### config.mk
export PLATFORM = asap7
export DESIGN_NAME = softmax_stream_flat
export DESIGN_NICKNAME = d
export VERILOG_FILES = /design/src/rtl/softmax_stream_pkg.sv /design/src/rtl/softmax_stream_if.sv /design/src/rtl/softmax_stream_exp.sv /design/src/rtl/softmax_stream.sv /design/src/flat_wrapper.sv
export SDC_FILE = /design/constraint.sdc
export NUM_CORES = 1
export LEC_CHECK = 0
export BUFFER_PORTS_ARGS = -buffer_cell BUFx3_ASAP7_75t_R
export CORE_ASPECT_RATIO = 0.75
export CORE_MARGIN = 1
export CORE_UTILIZATION = 45
export CORNER = TC
export CTS_CLUSTER_DIAMETER = 30
export CTS_CLUSTER_SIZE = 30
export DETAILED_ROUTE_END_ITERATION = 6
export HOLD_SLACK_MARGIN = 2.0
export SYNTH_ARGS = -nofsm -noshare
export SYNTH_HDL_FRONTEND = slang
export SYNTH_SLANG_ARGS = --single-unit
### constraint.sdc
# times in ps, capacitances in fF
create_clock -name clk -period 2650 [get_ports clk]
set_input_delay 265 -clock clk [delete_from_list [all_inputs] [get_ports clk]]
set_output_delay 265 -clock clk [all_outputs]
set_load 2 [all_outputs]
### src/rtl/softmax_stream_pkg.sv
// softmax_pkg: shared types and constants for the softmax_stream block.
//   state_t      : controller states (LOAD / DIV / OUT)
//   EXP_SH1/2    : shift amounts of the shift-add log2(e) scaling in the exp stage
//   clog2_min1() : index width helper that never returns zero
package softmax_pkg;

  typedef enum logic [1:0] {
    S_LOAD = 2'd0,
    S_DIV  = 2'd1,
    S_OUT  = 2'd2
  } state_t;

  // y = x + x/2 - x/16 ~= x * log2(e)
  localparam int EXP_SH1 = 1;
  localparam int EXP_SH2 = 4;

  function automatic int clog2_min1(input int n);
    return (n > 1) ? $clog2(n) : 1;
  endfunction

  localparam int DEF_N     = 8;
  localparam int DEF_IDX_W = clog2_min1(DEF_N);

endpackage

### src/rtl/softmax_stream_if.sv
// softmax_stream_if: input and output beat handshakes of softmax_stream.
//   in_valid/in_ready/in_data           : signed QX.FRAC_W element stream in
//   out_valid/out_ready/out_data        : unsigned Q0.OUT_W probability out
//   out_idx/out_last                    : element index and last-of-frame flag
// Modports: slave = the softmax block, master = the source/sink driving it.
interface softmax_stream_if
  import softmax_pkg::*;
#(
  parameter int IN_W  = 16,
  parameter int OUT_W = 16,
  parameter int IDX_W = DEF_IDX_W
);
  logic                    in_valid;
  logic                    in_ready;
  logic signed [IN_W-1:0]  in_data;
  logic                    out_valid;
  logic                    out_ready;
  logic [OUT_W-1:0]        out_data;
  logic [IDX_W-1:0]        out_idx;
  logic                    out_last;

  modport slave (
    input  in_valid, in_data, out_ready,
    output in_ready, out_valid, out_data, out_idx, out_last
  );

  modport master (
    output in_valid, in_data, out_ready,
    input  in_ready, out_valid, out_data, out_idx, out_last
  );
endinterface

### src/rtl/softmax_stream_exp.sv
// softmax_exp_approx: combinational base-2 exponent approximation.
//   i_x : signed QX.FRAC_W input (positive values clamp to 0)
//   o_e : unsigned E ~= 2^FRAC_W * exp(min(x,0)), FRAC_W+1 bits
// The fractional part of y becomes a linear 1+f mantissa, the integer
// part a right shift; anything shifted past the word is zero.
module softmax_exp_approx
  import softmax_pkg::*;
#(
  parameter int IN_W   = 16,
  parameter int FRAC_W = 10
) (
  input  logic signed [IN_W-1:0] i_x,
  output logic [FRAC_W:0]        o_e
);
  localparam int E_W = FRAC_W + 1;
  localparam int Y_W = IN_W + 1;
  localparam int K_W = Y_W - FRAC_W;

  logic signed [IN_W-1:0] w_xn;
  logic signed [Y_W-1:0]  w_xe;
  logic signed [Y_W-1:0]  w_y;
  logic signed [K_W-1:0]  w_k;
  logic [K_W-1:0]         w_nk;
  logic [E_W-1:0]         w_m;

  assign w_xn = i_x[IN_W-1] ? i_x : '0;
  assign w_xe = {w_xn[IN_W-1], w_xn};
  // one extra bit covers the 1.4375x growth of the scaling
  assign w_y  = w_xe + (w_xe >>> EXP_SH1) - (w_xe >>> EXP_SH2);
  // slicing a two's-complement value gives floor division for k
  assign w_k  = w_y[Y_W-1:FRAC_W];
  assign w_nk = -w_k;
  assign w_m  = {1'b1, w_y[FRAC_W-1:0]};
  assign o_e  = (w_nk >= K_W'(E_W)) ? '0 : (w_m >> w_nk);
endmodule

### src/rtl/softmax_stream.sv
// softmax_stream: frame-based streaming softmax.
//   clk, rst_n : clock, synchronous active-low reset
//   bus        : softmax_stream_if.slave (input beats in, probabilities out)
//   busy       : high while dividing or presenting results
// LOAD collects N exp values and their sum; DIV runs a restoring divider
// E[idx]*2^OUT_W / den one bit per cycle; OUT presents each quotient.
module softmax_stream
  import softmax_pkg::*;
#(
  parameter int N      = 8,
  parameter int IN_W   = 16,
  parameter int FRAC_W = 10,
  parameter int OUT_W  = 16
) (
  input  logic             clk,
  input  logic             rst_n,
  softmax_stream_if.slave  bus,
  output logic             busy
);
  localparam int E_W   = FRAC_W + 1;
  localparam int IDX_W = clog2_min1(N);
  localparam int D_W   = E_W + IDX_W;
  localparam int DC_W  = clog2_min1(OUT_W + 1);

  state_t             r_state, w_state_nxt;
  logic [IDX_W-1:0]   r_cnt, r_idx;
  logic [D_W-1:0]     r_den;
  logic [E_W-1:0]     r_buf [N];
  logic [D_W:0]       r_rem;
  logic [OUT_W-1:0]   r_q;
  logic [DC_W-1:0]    r_dcnt;
  logic [OUT_W-1:0]   r_out;

  logic [E_W-1:0]     w_e;
  logic               w_acc, w_last_in, w_div_done, w_out_hs, w_idx_last;
  logic [D_W:0]       w_src;
  logic               w_ge;
  logic [D_W-1:0]     w_diff;
  logic [OUT_W:0]     w_q_nxt;

  function automatic logic [OUT_W-1:0] sat_q(input logic [OUT_W:0] q, input logic den_zero);
    if (den_zero)  return '0;
    if (q[OUT_W])  return '1;
    return q[OUT_W-1:0];
  endfunction

  softmax_exp_approx #(.IN_W(IN_W), .FRAC_W(FRAC_W)) u_exp (
    .i_x (bus.in_data),
    .o_e (w_e)
  );

  assign w_acc      = bus.in_valid && (r_state == S_LOAD);
  assign w_last_in  = w_acc && (r_cnt == IDX_W'(N - 1));
  assign w_div_done = (r_state == S_DIV) && (r_dcnt == DC_W'(OUT_W));
  assign w_out_hs   = (r_state == S_OUT) && bus.out_ready;
  assign w_idx_last = (r_idx == IDX_W'(N - 1));

  // first divider cycle takes the dividend straight from the buffer
  assign w_src   = (r_dcnt == '0) ? (D_W + 1)'(r_buf[r_idx]) : r_rem;
  assign w_ge    = (w_src >= {1'b0, r_den});
  assign w_diff  = w_ge ? D_W'(w_src - {1'b0, r_den}) : D_W'(w_src);
  assign w_q_nxt = {r_q, w_ge};

  always_ff @(posedge clk) begin
    if (!rst_n) r_state <= S_LOAD;
    else        r_state <= w_state_nxt;
  end

  always_comb begin
    w_state_nxt = r_state;
    case (r_state)
      S_LOAD:  if (w_last_in)  w_state_nxt = S_DIV;
      S_DIV:   if (w_div_done) w_state_nxt = S_OUT;
      S_OUT:   if (w_out_hs)   w_state_nxt = w_idx_last ? S_LOAD : S_DIV;
      default: w_state_nxt = S_LOAD;
    endcase
  end

  always_ff @(posedge clk) begin
    if (w_acc) r_buf[r_cnt] <= w_e;
  end

  always_ff @(posedge clk) begin
    if (!rst_n) begin
      r_cnt  <= '0;
      r_idx  <= '0;
      r_den  <= '0;
      r_rem  <= '0;
      r_q    <= '0;
      r_dcnt <= '0;
      r_out  <= '0;
    end else begin
      case (r_state)
        // ---- LOAD: accumulate buffer and denominator
        S_LOAD: if (w_acc) begin
          r_den <= r_den + D_W'(w_e);
          r_cnt <= w_last_in ? '0 : r_cnt + 1'b1;
          if (w_last_in) begin
            r_idx  <= '0;
            r_dcnt <= '0;
          end
        end
        // ---- DIV: one quotient bit per cycle
        S_DIV: begin
          r_rem <= {w_diff, 1'b0};
          r_q   <= w_q_nxt[OUT_W-1:0];
          if (w_div_done) begin
            r_out  <= sat_q(w_q_nxt, r_den == '0);
            r_dcnt <= '0;
          end else begin
            r_dcnt <= r_dcnt + 1'b1;
          end
        end
        // ---- OUT: hold result until accepted
        S_OUT: if (w_out_hs) begin
          if (w_idx_last) begin
            r_idx <= '0;
            r_den <= '0;
          end else begin
            r_idx <= r_idx + 1'b1;
          end
        end
        default: ;
      endcase
    end
  end

  assign bus.in_ready  = (r_state == S_LOAD);
  assign bus.out_valid = (r_state == S_OUT);
  assign bus.out_data  = r_out;
  assign bus.out_idx   = r_idx;
  assign bus.out_last  = (r_state == S_OUT) && w_idx_last;
  assign busy          = (r_state != S_LOAD);
endmodule

### src/flat_wrapper.sv
// flat-port wrapper written by rule: the top's interface ports become plain ports
module softmax_stream_flat import softmax_pkg::*;
#(
  parameter int N      = 8,
  parameter int IN_W   = 16,
  parameter int FRAC_W = 10,
  parameter int OUT_W  = 16
)
  (clk, rst_n, busy, bus_in_valid, bus_in_data, bus_out_ready, bus_in_ready, bus_out_valid, bus_out_data, bus_out_idx, bus_out_last);
  softmax_stream_if #(.IN_W(IN_W), .OUT_W(OUT_W)) bus_i ();
  input  logic clk;
  input  logic rst_n;
  output logic busy;
  input wire logic [$bits(bus_i.in_valid)-1:0] bus_in_valid;
  input wire logic [$bits(bus_i.in_data)-1:0] bus_in_data;
  input wire logic [$bits(bus_i.out_ready)-1:0] bus_out_ready;
  output wire logic [$bits(bus_i.in_ready)-1:0] bus_in_ready;
  output wire logic [$bits(bus_i.out_valid)-1:0] bus_out_valid;
  output wire logic [$bits(bus_i.out_data)-1:0] bus_out_data;
  output wire logic [$bits(bus_i.out_idx)-1:0] bus_out_idx;
  output wire logic [$bits(bus_i.out_last)-1:0] bus_out_last;
  assign bus_i.in_valid = bus_in_valid;
  assign bus_i.in_data = bus_in_data;
  assign bus_i.out_ready = bus_out_ready;
  assign bus_in_ready = bus_i.in_ready;
  assign bus_out_valid = bus_i.out_valid;
  assign bus_out_data = bus_i.out_data;
  assign bus_out_idx = bus_i.out_idx;
  assign bus_out_last = bus_i.out_last;
  softmax_stream #(.N(N), .IN_W(IN_W), .FRAC_W(FRAC_W), .OUT_W(OUT_W)) u_core (.clk(clk), .rst_n(rst_n), .bus(bus_i), .busy(busy));
endmodule
==> results_dict.tcl <==
set metrics [dict create \
    vias_per_cell 8.15 \
    reg2reg_depth 25 \
    start_util 0.460 \
    rrSetupSlack_ps 1645 \
    dp.cells 1531 \
    core-area_um2 380 \
    leakage_nw 172 \
    cts_hold_buf 0 \
    grt_pass1_vias 11100 \
    syn_inst 1470 \
    detail_route.wl_per_cell_um 2.39 \
    fmax_mhz 903 \
    finClkSkew_ps 9.86 \
    yosys-top-cells-area "DFFHQNx1 27%, AO21x1 6.8%, OA211x2 6.4%" \
    numPortBuffers 42 \
    fin_setup_tns_ps 0 \
    synth.top_cells.by_count "164 x DFFHQNx1, 156 x INVx1, 136 x AO21x1" \
    ir_worst_vdd_uv 553 \
    postCtsSetupBuffers 0 \
    cp-end-kind "flip-flop" \
    nets 1451 \
    yosysMostFrequentCell "DFFHQNx1" \
    synth-main-ff-cell "DFFHQNx1" \
    grt-ovfl-total 0 \
    hp-class "reg2reg" \
    stdcell_count 1563 \
    setup_viol 0 \
    antenna_cells 0 \
    synth_warnings 1 \
    outcome "complete, no violations" \
    fillerInstances 1956 \
    grt_usage 0.0957 \
    route.detailed.drc 0 \
    cts_tree "built" \
    place_congestion 0.588 \
    finalCritPeriodShare 0.418 \
    yosysTopAreaCell "DFFHQNx1" \
    path_class "in2reg" \
    final_cell_area_um2 183 \
    worst-path-max-fanout 52 \
    rsz0062_at_grt "no" \
    drv_cap 0 \
    root_buffer "BUFx8" \
    cp_data_required_time_ps 2714 \
    clk_pin_slew_ps 14 \
    maxSlewViolCount 0 \
    htree_levels 4 \
    place_area_um2 174 \
    tightestPinTransition_ps 225 \
    die_h_um 19.1 \
    drt-initial-drc-count 300 \
    syn-cell-area_um2 175 \
    hold_viol 0 \
    clockBufferDepth 2 \
    worstReg2RegEnd "u_core.r_rem[13]" \
    power_density_nw_per_um2 1660 \
    hpwl_um 2600 \
    ios 43 \
    dr.pass1.iters 4 \
    power_mw 0.303 \
    yosysSeqAreaShare 0.274 \
    numCtsBuffers 17 \
    synth_top_cell_area_share 0.274 \
    clock_latency_ps 82 \
    grt_pass1_wl_um 5810 \
    cts_resized 0 \
    worstHoldPathCells 1 \
    async_flop_share 0 \
    syn_area_per_cell_um2 0.119 \
    drive_gt1_frac 0.331 \
    ys_types 45 \
    wirelength_um 3740 \
    grt_start_max_net_pins 75 \
    hold_end "u_core.r_buf[6][2]" \
    die_width_um 24.8 \
    row_count 62 \
    min_period_ps 1107 \
    final_core_utilization 0.482 \
    critPathLaunchType "primary input" \
    synth-seq-cells 164 \
    crit_arrival_ps 1171 \
    numClockSinks 164 \
    ant_nets 0 \
    cp-startpoint "bus_in_data[15]" \
    via_count 12700 \
    syn-num-nets 1495 \
    areaGrowthSynthToFinish_pct 4.75 \
    relSlewSlack 0.295 \
    dieArea_um2 472 \
    worstHoldStart "u_core.r_buf[6][2]" \
]
-- worst max-delay path, cell delays in order --
cell and delay (ps):
BUFx3 64, INVx1 121, OR4x1 80, AND3x2 34
AND4x1 29, AO32x1 39, OR3x1 64, AND3x1 57
AO221x1 49, OAI21x1 35, OAI21x1 65, XOR2x2 54
NAND2x1 14, OR4x1 39, OA21x2 36, OA21x2 29
AND5x1 25, OR5x1 46
-- layout by cell type, fill, tap and decap left out, types with 4 or more instances in the layout --
cell type	Yosys	routed
OA31x2	11	11
OR2x2	20	20
INVx1	156	156
AO31x2	7	7
AO22x1	5	5
DFFHQNx1	164	163
AO221x1	6	6
OA21x2	84	84
AO32x1	11	11
OR3x1	69	69
AOI21x1	24	24
XOR2x2	14	14
AO21x1	136	136
OA211x2	96	96
MAJx2	38	38
BUFx3	14	45
OR5x1	8	8
NAND3x1	6	6
NOR2x1	77	77
OAI21x1	28	28
NOR3x1	5	5
NAND2x1	120	120
AND4x1	29	29
AND5x1	10	10
AO211x2	9	9
AND3x1	73	73
AOI211x1	4	4
FAx1	5	5
XNOR2x1	4	4
OR4x1	20	20
AND2x2	58	58
XNOR2x2	50	50
BUFx16f	0	16
BUFx24	0	4
-- metal layers --
layer / part of all wire / vias up / GRT usage / wire length, um
M1: - / 5006 / - / -
M2: 0.47 / 7118 / 0.257 / 1760
M3: 0.44 / 566 / 0.172 / 1660
M4: 0.070 / 56 / 0.0195 / 263
M5: 0.015 / 0 / 0.0191 / 57
M6: 0 / 0 / 0 / 0
M7: 0 / - / 0 / 0
-- worst max path at each step --
stage                            end  cells after the start
floorplan           u_core.r_den[13]                     24
global placement    u_core.r_den[10]                     18
detailed placement  u_core.r_den[10]                     18
CTS                 u_core.r_den[10]                     18
global route        u_core.r_den[10]                     18
finish               u_core.r_den[9]                     18
-- metrics by stage --
step | hold WS (ps) | setup WS (ps)
2_1_floorplan | 53.8 | 1592
3_3_place_gp | 55.3 | 1487
3_5_place_dp | 56.2 | 1476
4_1_cts | 56.3 | 1558
5_1_grt | 58.1 | 1513
6_report | 56.1 | 1543
-- cells by family after synthesis --
group / share of synthesized area
buf+inv: 0.0890
compound gates: 0.277
xor+xnor: 0.0628
fa+ha+maj: 0.0344
simple gates: 0.263
flops: 0.274
-- sequential cells by signal (all words and copies together) (netlist names), named ones only --
| register | cells |
|---|---|
| u_core.bus.out_data | 16 |
| u_core.bus.out_idx | 3 |
| u_core.r_buf | 88 |
| u_core.r_cnt | 3 |
| u_core.r_dcnt | 5 |
| u_core.r_den | 14 |
| u_core.r_q | 16 |
| u_core.r_rem | 14 |
| u_core.r_state | 2 |
-- power by group --
| group | total, mW | internal [mW] | leakage (nW) | switching (mW) |
|---|---|---|---|---|
| logic | 0.107 | 0.0533 | 123 | 0.0531 |
| registers | 0.0981 | 0.0907 | 36.4 | 0.00739 |
| clock network | 0.0982 | 0.0638 | 13.1 | 0.0344 |
-- final cells by class --
type	instances	area [um2]	area share
Tap cell	124	3.62	0.0198
Inverter	159	7.01	0.0383
Clock buffer	26	7.73	0.0422
Timing Repair Buffer	45	3.94	0.0215
Multi-Input combinational cell	1039	111	0.608
Clock inverter	6	1.53	0.00837
Sequential cell	164	47.8	0.261
Note: power is estimated with default switching activity, not from simulation.
